[config.mk]
export PLATFORM = ihp-sg13g2
export DESIGN_NAME = seq_multiplier
export DESIGN_NICKNAME = d
export VERILOG_FILES = /design/src/rtl/seq_multiplier.sv
export SDC_FILE = /design/constraint.sdc
export NUM_CORES = 1
export LEC_CHECK = 0
export CORE_UTILIZATION = 45
export DETAILED_ROUTE_END_ITERATION = 6
export DONT_BUFFER_PORTS = 1
export HOLD_SLACK_MARGIN = 0.15
export SKIP_CTS_REPAIR_TIMING = 1
export SYNTH_ARGS = -nofsm -noshare
export SYNTH_HDL_FRONTEND = slang
export SYNTH_SLANG_ARGS = --single-unit
[constraint.sdc]
create_clock -name clk -period 1.95 [get_ports clk]
set_input_delay 0.39 -clock clk [delete_from_list [all_inputs] [get_ports clk]]
set_output_delay 0.39 -clock clk [all_outputs]
set_load 0.005 [all_outputs]
[src/rtl/seq_multiplier.sv]
// seq_multiplier: multicycle unsigned shift-add multiplier.
// Takes two Nbits operands on START and produces a 2*Nbits product and a
// zero flag after Nbits iterations, using one 2*Nbits-wide adder.
// Optional feature macro: ZERO_SKIP_EN. When it is defined, a zero operand
// completes in one cycle and BUSY stays low.
//
// Handshake: START is a request sampled on each rising clk edge. It is
// accepted only in IDLE or FIN; it is ignored while BUSY is high. BUSY is
// high for the whole RUN phase. DONE is a one-cycle pulse in the cycle where
// RESULT/FLAG_ZERO have just been updated. There is no backpressure: the
// result must be taken while DONE is high, or later from the held RESULT.
module seq_multiplier #(
  parameter int Nbits = 4
) (
  input  logic               clk,
  input  logic               rst,
  input  logic               START,
  input  logic [Nbits-1:0]   A,
  input  logic [Nbits-1:0]   B,
  output logic               BUSY,
  output logic               DONE,
  output logic [2*Nbits-1:0] RESULT,
  output logic               FLAG_ZERO,
  output logic [1:0]         state_dbg
);

  localparam int PW    = 2 * Nbits;
  localparam int CNT_W = $clog2(Nbits) + 1;
  localparam logic [CNT_W-1:0] LAST_CNT = CNT_W'(Nbits - 1);

  typedef enum logic [1:0] {
    IDLE = 2'd0,
    RUN  = 2'd1,
    FIN  = 2'd2
  } state_t;

  state_t           state;
  logic [PW-1:0]    mcand;
  logic [Nbits-1:0] mplr;
  logic [PW-1:0]    acc;
  logic [CNT_W-1:0] cnt;
  logic [PW-1:0]    acc_next;

  assign state_dbg = state;

  // Accumulator value after this cycle's conditional add.
  always_comb begin
    acc_next = acc;
    if (mplr[0]) acc_next = acc + mcand;
  end

  // Control FSM, datapath registers and registered outputs.
  always_ff @(posedge clk or posedge rst) begin
    if (rst) begin
      state     <= IDLE;
      mcand     <= '0;
      mplr      <= '0;
      acc       <= '0;
      cnt       <= '0;
      BUSY      <= 1'b0;
      DONE      <= 1'b0;
      RESULT    <= '0;
      FLAG_ZERO <= 1'b1;
    end else begin
      case (state)
        IDLE, FIN: begin
          if (START) begin
            mcand <= {{Nbits{1'b0}}, A};
            mplr  <= B;
            acc   <= '0;
            cnt   <= '0;
`ifdef ZERO_SKIP_EN
            if (A == '0 || B == '0) begin
              // The product is known to be zero; skip the iterations.
              state     <= FIN;
              BUSY      <= 1'b0;
              DONE      <= 1'b1;
              RESULT    <= '0;
              FLAG_ZERO <= 1'b1;
            end else begin
              state <= RUN;
              BUSY  <= 1'b1;
              DONE  <= 1'b0;
            end
`else
            state <= RUN;
            BUSY  <= 1'b1;
            DONE  <= 1'b0;
`endif
          end else begin
            state <= IDLE;
            BUSY  <= 1'b0;
            DONE  <= 1'b0;
          end
        end

        RUN: begin
          // START is deliberately not looked at here.
          acc   <= acc_next;
          mcand <= mcand << 1;
          mplr  <= mplr >> 1;
          cnt   <= cnt + CNT_W'(1);
          if (cnt == LAST_CNT) begin
            state     <= FIN;
            BUSY      <= 1'b0;
            DONE      <= 1'b1;
            RESULT    <= acc_next;
            FLAG_ZERO <= (acc_next == '0);
          end
        end

        default: begin
          state <= IDLE;
          BUSY  <= 1'b0;
          DONE  <= 1'b0;
        end
      endcase
    end
  end

endmodule

==> results of run 1 <==
-- final cells by class --
class,count,area [um^2],area share [%]
Clock buffer,9,130.6,3.702
Multi-Input combinational cell,147,1502,42.57
Sequential cell,34,1666,47.20
Timing Repair Buffer,15,110.7,3.136
Clock inverter,6,32.66,0.9254
Inverter,16,87.09,2.468
-- cell usage in the layout, fill, tap and decap left out --
master / instances
and4_2: 1
a221oi_1: 2
nand3_1: 7
or2_2: 2
nor2_1: 16
a21oi_1: 11
xnor2_1: 9
or2_1: 3
nand2_1: 22
xor2_1: 4
or3_1: 2
nand3b_1: 1
nor3_1: 3
mux2_2: 1
dfrbpq_1: 34
mux2_1: 5
o21ai_1: 19
or4_2: 1
nand2b_1: 3
a22oi_1: 9
nand4_1: 5
nor2b_1: 3
buf_2: 1
buf_4: 9
nor4_2: 1
a21o_1: 9
inv_1: 22
and2_1: 8
buf_1: 14
-- registers in the layout, indices dropped and copies added, names as in the netlist --
signal     flops
BUSY           1
FLAG_ZERO      1
RESULT         8
acc            8
cnt            3
mcand          8
mplr           4
state_dbg      1
-- per-stage QoR --
step,instance area (um^2),std cells,hold WS [ns],total power [mW]
CTS,3529,227,0.2862,2.474
detailed placement,3366,212,0.2735,2.126
global placement,3366,212,0.2699,2.097
global route,3529,227,0.3017,2.612
floorplan,3335,206,0.2630,1.940
finish,3529,227,0.2889,2.462
-- tightest hold or removal path, cell delays in order, from the launching register on --
cell      delay [ns]
dfrbpq_1        0.18
nand2_1         0.03
o21ai_1         0.04
-- how the worst max path moves through the flow --
stage | from | to | slack [ns]
after floorplan | mcand[2]$_DFFE_PP0P_ | FLAG_ZERO$_DFFE_PP1P_ | 0.58
after global placement | mcand[2]$_DFFE_PP0P_ | FLAG_ZERO$_DFFE_PP1P_ | 0.48
after detailed placement | mcand[2]$_DFFE_PP0P_ | FLAG_ZERO$_DFFE_PP1P_ | 0.43
after CTS | mcand[2]$_DFFE_PP0P_ | FLAG_ZERO$_DFFE_PP1P_ | 0.42
after global routing | mcand[2]$_DFFE_PP0P_ | FLAG_ZERO$_DFFE_PP1P_ | 0.25
final | mcand[2]$_DFFE_PP0P_ | FLAG_ZERO$_DFFE_PP1P_ | 0.42
-- metal layers --
metal	routed length [um]	track usage (%)	share of wire, %
Metal2	3190	15.04	57
Metal3	2266	8.236	40
Metal4	158	0.6510	2.8
Metal5	0	0	0
-- power by group through the flow --
stage / logic, mW / registers [mW] / clock network (mW)
after global placement: 0.635 / 1.46 / 0
after CTS: 0.661 / 1.46 / 0.354
after global routing: 0.741 / 1.49 / 0.385
after detailed placement: 0.655 / 1.47 / 0
final: 0.659 / 1.45 / 0.348
after floorplan: 0.524 / 1.42 / 0
-- cells by family (layout without fill, tap and decap cells) --
kind of cell / after synthesis / in the layout / synth area share, %
AND/OR/NAND/NOR: 78 / 78 / 20.68
XOR/XNOR: 13 / 13 / 5.659
flip-flops: 34 / 34 / 49.95
multiplexers: 6 / 6 / 3.319
AO/OA/AOI/OAI: 50 / 50 / 15.39
buffers and inverters: 25 / 46 / 5.006
==> impl_metrics.py, run 1 <==
metrics = {
    "min_path": {
        "hold_path_end": "mplr[0]$_DFFE_PP0P_",
        "hp-class": "reg2reg",
        "worstHoldStart": "mplr[1]$_DFFE_PP0P_",
        "hold_depth": 2,
    },
    "critical_path": {
        "required_ns": 2.05,
        "cp.depth": 8,
        "reg2reg_slack_ns": 0.42,
        "worstSetupEndpointType": "flop",
        "timing.rr.start": "mcand[2]$_DFFE_PP0P_",
        "critPathMaxFanout": 7,
        "reg2regPathDepth": 8,
        "crit_buf_inv": 0,
        "crit_chain": "or2_2 > a221oi_1 > a21oi_1 > o21ai_1 > nand3_1 > xnor2_1 > nor4_2 > o21ai_1",
        "start_kind": "flop",
        "r2r_end": "FLAG_ZERO$_DFFE_PP1P_",
        "cp.arrival_ns": 1.62,
        "slowest_stage": "dfrbpq_1",
        "critical_path.top_delay_family": "compound AO/OA/AOI/OAI gates",
        "slowest_delay_ns": 0.24,
        "crit_type": "reg2reg",
        "path_common_cell": "o21ai_1",
    },
    "global_route": {
        "grt_max_degree": 9,
        "track_usage_pct": 5.760,
        "grt_pass1_wl_um": 9331,
        "grt_pass1_vias": 1570,
        "grt_overflow_total": 0,
        "antenna_found_initial": 0,
    },
    "die": {
        "die_w_um": 121.1,
        "initial_core_util_pct": 46.94,
        "dieArea_um2": 14660,
        "io_pins": 24,
        "chipHeight_um": 121.1,
        "tap_cells": 0,
        "core_area_um2": 7105,
        "rows": 22,
    },
    "timing": {
        "slew_headroom_pct": 86.91,
        "drv_fanout": 0,
        "finalHoldViolCount": 0,
        "fmax_mhz": 655.0,
        "rsz0062_at_grt": "false",
        "worst_pin_slew_ns": 0.3282,
        "period_needed_ns": 1.527,
        "maxSlewViolCount": 0,
        "setup-tns-final_ns": 0,
        "setup_slack_ns": 0.4233,
        "setup_viol": 0,
        "final.setup_skew_ns": 0.002715,
        "fin_crit_sh_pct": 78.29,
    },
    "clocking": {
        "cts_root_buf": "buf_4",
        "clkTransAtPathRegs_ns": 0.04,
        "cts_tree": "built",
        "cts.htree.levels": 3,
        "cts_made_buffers": 9,
        "clock-sinks": 34,
        "clkLatencyLatePin_ns": 0.21,
        "cts_buffer_depth": 2,
    },
    "synth": {
        "synth.most_common_cell": "dfrbpq_1",
        "ys_seq_area_share_pct": 49.95,
        "ys_top_cells_by_count": "dfrbpq_1 (34), nand2_1 (22), o21ai_1 (19)",
        "yosys-top-cells-area": "dfrbpq_1 (50%), o21ai_1 (5.2%), nand2_1 (4.8%), xnor2_1 (3.9%), nor2_1 (3.5%)",
        "yosysTopAreaCellShare_pct": 49.95,
        "netlist_area_um2": 3335,
        "syn-num-nets": 217,
        "ys_ff_latch": 34,
        "avgSynthCellArea_um2": 16.19,
        "yosysWarnings": 1,
        "yosys.area.top_type": "dfrbpq_1",
        "synth_flop_cell": "dfrbpq_1",
        "synthDistinctLibCells": 28,
        "netlist_instances": 206,
    },
    "status": {
        "status": "finished clean",
    },
    "route": {
        "vias_per_cell": 6.454,
        "drt-total-wl_um": 5615,
        "antenna_left": 0,
        "remaining_drc_errors": 0,
        "vias": 1465,
        "drt_iter0_drc": 130,
        "wl_per_cell_um": 24.74,
        "drt-pass1-iter-count": 4,
    },
    "layout": {
        "antenna_cells": 0,
        "fill_cells": 426,
        "finalNetCount": 234,
        "area_growth_pct": 5.822,
        "drive_gt1_share_pct": 7.048,
        "final_util_pct": 49.67,
    },
    "pwr": {
        "ir_worst_vdd_uv": 14060,
        "clockPowerShare_pct": 14.1,
        "p_seq_share_pct": 59.1,
        "power_leakage_nw": 234.7,
        "power.share.combinational_pct": 26.8,
        "power_density_nw_per_um2": 697.6,
        "p_sw_mw": 0.7149,
        "internal_power_mw": 1.747,
        "power.share.switching_pct": 29.04,
    },
    "placement": {
        "dp_worst_setup_slack_ns": 0.4290,
        "hpwlAfterDp_um": 4341,
        "io_buffers": 0,
        "gp_congestion": 0.4585,
    },
    "flow_run": {
        "cap_violations": 0,
    },
}
Power figures use the tool's default switching activity.
==> run 2: changes to the inputs <==
--- a/config.mk
+++ b/config.mk
@@ -5,6 +5,7 @@
 export SDC_FILE = /design/constraint.sdc
 export NUM_CORES = 1
 export LEC_CHECK = 0
+export ABC_AREA = 1
 export CORE_UTILIZATION = 45
 export DETAILED_ROUTE_END_ITERATION = 6
 export DONT_BUFFER_PORTS = 1
==> constraint.sdc (replaced) <==
create_clock -name clk -period 1.5 [get_ports clk]
set_input_delay 0.3 -clock clk [delete_from_list [all_inputs] [get_ports clk]]
set_output_delay 0.3 -clock clk [all_outputs]
set_load 0.005 [all_outputs]
==> run 2 against run 1 <==
  * Count of clock-buffer cells in the layout unchanged
  * Cell area down 5.6%
  * First-iteration DRC count down 22%
  * Maximum frequency up 8.4%
  * Sequential power up 38%
  * Die area down 6.1%
  * Clock power up 29%
  * Worst setup slack worse by 0.33 ns
  * Via count down 7.0%
  * Hold slack worse by 0.11 ns
  * Non-clock buffer count up 8
  * Critical path type unchanged
==> impl_metrics.py, run 2 <==
metrics = {
    "status": {
        "status": "finished clean",
    },
    "pwr": {
        "clockPowerShare_pct": 12.1,
        "power_leakage_nw": 212.1,
        "ir_worst_vdd_uv": 5145,
        "power.share.combinational_pct": 34.4,
        "p_seq_share_pct": 53.5,
        "power_density_nw_per_um2": 1121,
        "p_sw_mw": 1.204,
        "internal_power_mw": 2.533,
        "power.share.switching_pct": 32.22,
    },
    "die": {
        "chipHeight_um": 117.4,
        "io_pins": 24,
        "tap_cells": 0,
        "die_w_um": 117.4,
        "core_area_um2": 6516,
        "dieArea_um2": 13770,
        "rows": 21,
        "initial_core_util_pct": 46.84,
    },
    "layout": {
        "fill_cells": 386,
        "antenna_cells": 0,
        "finalNetCount": 231,
        "top_regs": "RESULT x8, acc x8, mcand x8",
        "multi_input_area_um2": 1203,
        "area_growth_pct": 9.215,
        "final_area_um2": 3333,
        "mostFrequentLayoutCell": "nand2_1",
        "drive_gt1_share_pct": 12.50,
        "most-common-layout-cells": "nand2_1 (37), dfrbpq_1 (31), inv_1 (27), buf_1 (23), o21ai_1 (21)",
        "regArea_um2": 1671,
    },
    "global_route": {
        "grt_pass1_vias": 1354,
        "grt_pass1_wl_um": 8438,
        "grt_max_degree": 9,
        "grt_use_metal2_pct": 14.16,
        "use_metal4_pct": 0,
        "gr-max-usage-layer": "Metal2",
        "grt_overflow_total": 0,
        "gr-usage-metal3_pct": 9.006,
        "antenna_found_initial": 0,
        "track_usage_pct": 5.630,
    },
    "route": {
        "vias_per_cell": 6.085,
        "remaining_drc_errors": 0,
        "drt_iter0_drc": 101,
        "wl_per_cell_um": 23.54,
        "antenna_left": 0,
        "drt-pass1-iter-count": 4,
        "drt-total-wl_um": 5273,
        "vias": 1363,
    },
    "placement": {
        "io_buffers": 0,
        "gp_congestion": 0.5035,
        "hpwlAfterDp_um": 3952,
        "postPlaceCellArea_um2": 3115,
    },
    "synth": {
        "netlist_area_um2": 3052,
        "ys_seq_area_share_pct": 54.58,
        "synth.most_common_cell": "nand2_1",
        "synth_flop_cell": "dfrbpq_1",
        "netlist_instances": 192,
        "synthDistinctLibCells": 22,
        "ys_ff_latch": 34,
        "yosysWarnings": 1,
        "syn-num-nets": 203,
        "ys_top_cells_by_count": "nand2_1 (38), dfrbpq_1 (34), inv_1 (22)",
        "avgSynthCellArea_um2": 15.89,
        "yosys-top-cells-area": "dfrbpq_1 (55%), nand2_1 (9.0%), o21ai_1 (6.2%), inv_1 (3.9%), nand2_2 (3.9%)",
        "yosysTopAreaCellShare_pct": 54.58,
        "yosys.area.top_type": "dfrbpq_1",
    },
    "timing": {
        "drv_fanout": 0,
        "final.setup_skew_ns": 0.005299,
        "slew_headroom_pct": 91.08,
        "setup_viol": 0,
        "setup-tns-final_ns": 0,
        "hold_ws_ns": 0.1776,
        "fin_crit_sh_pct": 93.88,
        "worst_pin_slew_ns": 0.2236,
        "finalHoldViolCount": 0,
        "maxSlewViolCount": 0,
        "period_needed_ns": 1.408,
        "fmax_mhz": 710.1,
    },
    "min_path": {
        "worstHoldStart": "A[0]",
        "hold_depth": 2,
        "hp-class": "in2reg",
        "hold_path_end": "mcand[0]$_DFFE_PP0P_",
    },
    "clocking": {
        "clkTransAtPathRegs_ns": 0.04,
        "cts.htree.levels": 3,
        "cts_buffer_depth": 2,
        "cts_tree": "built",
        "cts_root_buf": "buf_4",
        "clock-sinks": 34,
        "cts_made_buffers": 9,
        "clkLatencyLatePin_ns": 0.22,
    },
    "flow_run": {
        "cap_violations": 0,
    },
    "critical_path": {
        "reg2regPathDepth": 15,
        "timing.rr.start": "acc[2]$_DFFE_PP0P_",
        "start_kind": "flop",
        "slowest_stage": "dfrbpq_1",
        "path_common_cell": "nand2_2",
        "crit_type": "reg2reg",
        "cp.arrival_ns": 1.51,
        "worstSetupEndpointType": "flop",
        "crit_chain": "xor2_1 > nand2_2 > nand2_2 > nand2_2 > nand2_2 > nand2_2 > nand2_2 > nand2_2 > nand3_1 > nand2_2 > nand2_2 > nand3_1 > nand2_1 > nand3_1 > nand2_1",
        "required_ns": 1.60,
        "reg2reg_slack_ns": 0.09,
        "cp-startpoint": "acc[2]$_DFFE_PP0P_",
        "critPathMaxFanout": 4,
        "slowest_delay_ns": 0.23,
        "r2r_end": "RESULT[7]$_DFFE_PP0P_",
    },
}
==> run 2: power groups by stage <==
stage	sequential, mW	clock, mW	combinational, mW
after floorplan	1.96	0	0.963
after global placement	2.00	0	1.16
after detailed placement	2.01	0	1.20
after CTS	2.00	0.466	1.21
after global routing	2.04	0.505	1.45
final	2.00	0.450	1.29
==> run 2: per-stage QoR <==
stage | std cells | power [mW] | setup WS, ns | util (%)
2_1_floorplan | 192 | 2.923 | 0.2560 | -
3_3_place_gp | 203 | 3.160 | 0.1596 | 47.81
3_5_place_dp | 203 | 3.219 | 0.08175 | 47.81
4_1_cts | 218 | 3.678 | 0.07257 | 50.32
5_1_grt | 224 | 4.001 | -0.01827 | 51.16
6_report | 224 | 3.737 | 0.09176 | 51.16
==> run 2: worst max-delay path by stage <==
stage / endpoint
floorplan: FLAG_ZERO$_DFFE_PP1P_
global placement: FLAG_ZERO$_DFFE_PP1P_
detailed placement: RESULT[7]$_DFFE_PP0P_
CTS: RESULT[7]$_DFFE_PP0P_
global route: RESULT[7]$_DFFE_PP0P_
finish: RESULT[7]$_DFFE_PP0P_
==> run 2: cell type report <==
class,instances,area share (%)
Clock inverter,6,0.9799
Timing Repair Buffer,23,5.008
Sequential cell,34,50.14
Clock buffer,9,3.919
Inverter,23,3.865
Multi-Input combinational cell,129,36.09
==> run 2: per-layer routing <==
layer	routed length [um]	part of all wire [%]
Metal3	2459	47
Metal2	2518	48
Metal4	292	5.5
Metal5	3	0.057
==> run 2: logic make-up after synthesis <==
logic type             Yosys count  share of synthesized area [%]
AO/OA/AOI/OAI                   40                          13.08
XOR/XNOR                         9                          4.281
buffers and inverters           29                          6.124
flip-flops                      34                          54.58
AND/OR/NAND/NOR                 80                          21.94
==> run 2: worst max-delay path, delay by kind of cell, from the launching register on <==
| kind | cells | cell delay [ns] |
|---|---|---|
| simple gates | 14 | 0.87 |
| flops | 1 | 0.23 |
| xor+xnor | 1 | 0.21 |
==> run 3: changes to the inputs <==
--- a/config.mk
+++ b/config.mk
@@ -6,10 +6,13 @@
 export NUM_CORES = 1
 export LEC_CHECK = 0
 export ABC_AREA = 1
-export CORE_UTILIZATION = 45
+export CELL_PAD_IN_SITES_DETAIL_PLACEMENT = 0
+export CELL_PAD_IN_SITES_GLOBAL_PLACEMENT = 2
+export CORE_UTILIZATION = 40
 export DETAILED_ROUTE_END_ITERATION = 6
 export DONT_BUFFER_PORTS = 1
 export HOLD_SLACK_MARGIN = 0.15
+export PLACE_DENSITY_LB_ADDON = 0.1
 export SKIP_CTS_REPAIR_TIMING = 1
 export SYNTH_ARGS = -nofsm -noshare
 export SYNTH_HDL_FRONTEND = slang
==> run 3 against run 2 <==
  * Final cell count did not move
  * Die area increased by 8.7%
  * First-iteration DRC count fell by 29%
  * Hold slack better by 0.0022 ns
  * Cell area increased by 0.44%
==> impl_metrics.py, run 3 (same netlist as run 2, synthesis figures left out) <==
metrics = {
    "pwr": {
        "p_seq_share_pct": 53.7,
        "ir_worst_vdd_uv": 5453,
        "power_mw": 3.726,
        "clockPowerShare_pct": 12.3,
        "p_sw_mw": 1.186,
        "power.share.switching_pct": 31.84,
        "power.share.combinational_pct": 34.0,
        "power_leakage_nw": 252.1,
        "internal_power_mw": 2.540,
        "power_density_nw_per_um2": 1113,
    },
    "critical_path": {
        "start_kind": "flop",
        "cp.arrival_ns": 1.46,
        "worstSetupEndpointType": "flop",
        "path_common_cell": "nand2_2",
        "required_ns": 1.61,
        "crit_type": "reg2reg",
        "slowest_delay_ns": 0.20,
        "crit_chain": "nand2_2 > o21ai_1 > nand2_1 > nand2_2 > nand2_2 > nand2_2 > nand2_2 > nand2_2 > nand2_2 > nand2_2 > xor2_1 > nand2_1 > o21ai_1 > nand2_2 > nand2_1 > nand2_1",
        "critPathMaxFanout": 3,
        "slowest_stage": "dfrbpq_2",
    },
    "layout": {
        "mostFrequentLayoutCell": "nand2_1",
        "area_growth_pct": 9.691,
        "finalNetCount": 231,
        "top_regs": "RESULT x8, acc x8, mcand x8",
        "most-common-layout-cells": "nand2_1 (38), dfrbpq_1 (30), inv_1 (28), buf_1 (22), o21ai_1 (21)",
        "antenna_cells": 0,
        "drive_gt1_share_pct": 12.95,
        "final_area_um2": 3348,
    },
    "die": {
        "chipHeight_um": 122.3,
        "rows": 22,
        "tap_cells": 0,
        "die_w_um": 122.3,
        "core_area_um2": 7225,
        "initial_core_util_pct": 42.24,
        "dieArea_um2": 14970,
        "io_pins": 24,
    },
    "clocking": {
        "clkLatencyLatePin_ns": 0.23,
        "cts_buffer_depth": 2,
        "cts.htree.levels": 3,
        "clock-sinks": 34,
        "cts_root_buf": "buf_4",
        "clkTransAtPathRegs_ns": 0.04,
        "cts_tree": "built",
        "cts_made_buffers": 9,
    },
    "placement": {
        "io_buffers": 0,
        "dp_worst_setup_slack_ns": 0.08922,
        "gp_congestion": 0.4666,
        "postPlaceCellArea_um2": 3130,
        "hpwlAfterDp_um": 4008,
    },
    "route": {
        "wl_per_cell_um": 23.77,
        "remaining_drc_errors": 0,
        "drt_iter0_drc": 72,
        "drt-total-wl_um": 5324,
        "drt-pass1-iter-count": 4,
        "vias_per_cell": 5.799,
        "vias": 1299,
        "antenna_left": 0,
    },
    "global_route": {
        "antenna_found_initial": 0,
        "grt_max_degree": 9,
        "grt_overflow_total": 0,
        "grt_pass1_wl_um": 8647,
        "track_usage_pct": 5.520,
        "grt_pass1_vias": 1396,
    },
    "status": {
        "status": "finished clean",
    },
    "timing": {
        "worst_pin_slew_ns": 0.2492,
        "slew_headroom_pct": 90.06,
        "fin_crit_sh_pct": 90.00,
        "setup_slack_ns": 0.1499,
        "drv_fanout": 0,
        "rsz0062_at_grt": "false",
        "finalHoldViolCount": 0,
        "setup-tns-final_ns": 0,
        "fmax_mhz": 740.7,
        "maxSlewViolCount": 0,
        "period_needed_ns": 1.350,
        "setup_viol": 0,
        "final.setup_skew_ns": 0.007383,
    },
    "flow_run": {
        "cap_violations": 0,
    },
    "min_path": {
        "hp-class": "in2reg",
    },
}
[run 3: metal layers]
metal   vias up  track usage [%]  routed length (um)
Metal1      717                -                   -
Metal2      574            13.89                2925
Metal3        8            8.784                2372
Metal4        0                0                  26
Metal5        -                0                   0
[run 3: path summary, 6_finish.rpt]
path / startpoint / end / slack (ns) / cells past startpoint
setup / recovery: mcand[0]$_DFFE_PP0P_ / FLAG_ZERO$_DFFE_PP1P_ / 0.15 / 16
hold / removal: A[0] / mcand[0]$_DFFE_PP0P_ / 0.18 / 2
setup reg to reg: mcand[0]$_DFFE_PP0P_ / FLAG_ZERO$_DFFE_PP1P_ / 0.15 / 16
hold reg to reg: cnt[1]$_DFFE_PP0P_ / cnt[1]$_DFFE_PP0P_ / 0.30 / 2
max in group asynchronous: rst / mplr[0]$_DFFE_PP0P_ / 0.77 / 3
min in group asynchronous: rst / acc[7]$_DFFE_PP0P_ / 0.33 / 1
[run 3: area by class of cell]
class	instances	area, um^2
inverters	23	127.0
flip-flops and latches	34	1673
clock buffers	9	130.6
repair buffers	23	176.0
fillers	455	3877
multi-input cells	129	1208
clock inverters	6	32.66
[run 3: through the flow]
stage	hold WS (ns)	std cells	utilization, %
after global routing	0.1591	224	46.33
final	0.1798	224	46.33
after CTS	0.1582	220	45.58
after floorplan	0.2671	192	-
after global placement	0.2790	205	43.32
after detailed placement	0.2840	205	43.32
[run 3: worst max-delay path: cells and delay by family (launching register included)]
kind | cells | cell delay, ns
flops | 1 | 0.20
xor+xnor | 1 | 0.10
simple gates | 13 | 0.73
compound gates | 2 | 0.23
[run 3: power groups by stage]
stage | Combinational [mW] | Sequential (mW) | Clock (mW)
2_1_floorplan | 0.963 | 1.96 | 0
3_3_place_gp | 1.22 | 2.01 | 0
3_5_place_dp | 1.24 | 2.01 | 0
4_1_cts | 1.25 | 2.00 | 0.476
5_1_grt | 1.44 | 2.04 | 0.517
6_report | 1.27 | 2.00 | 0.458
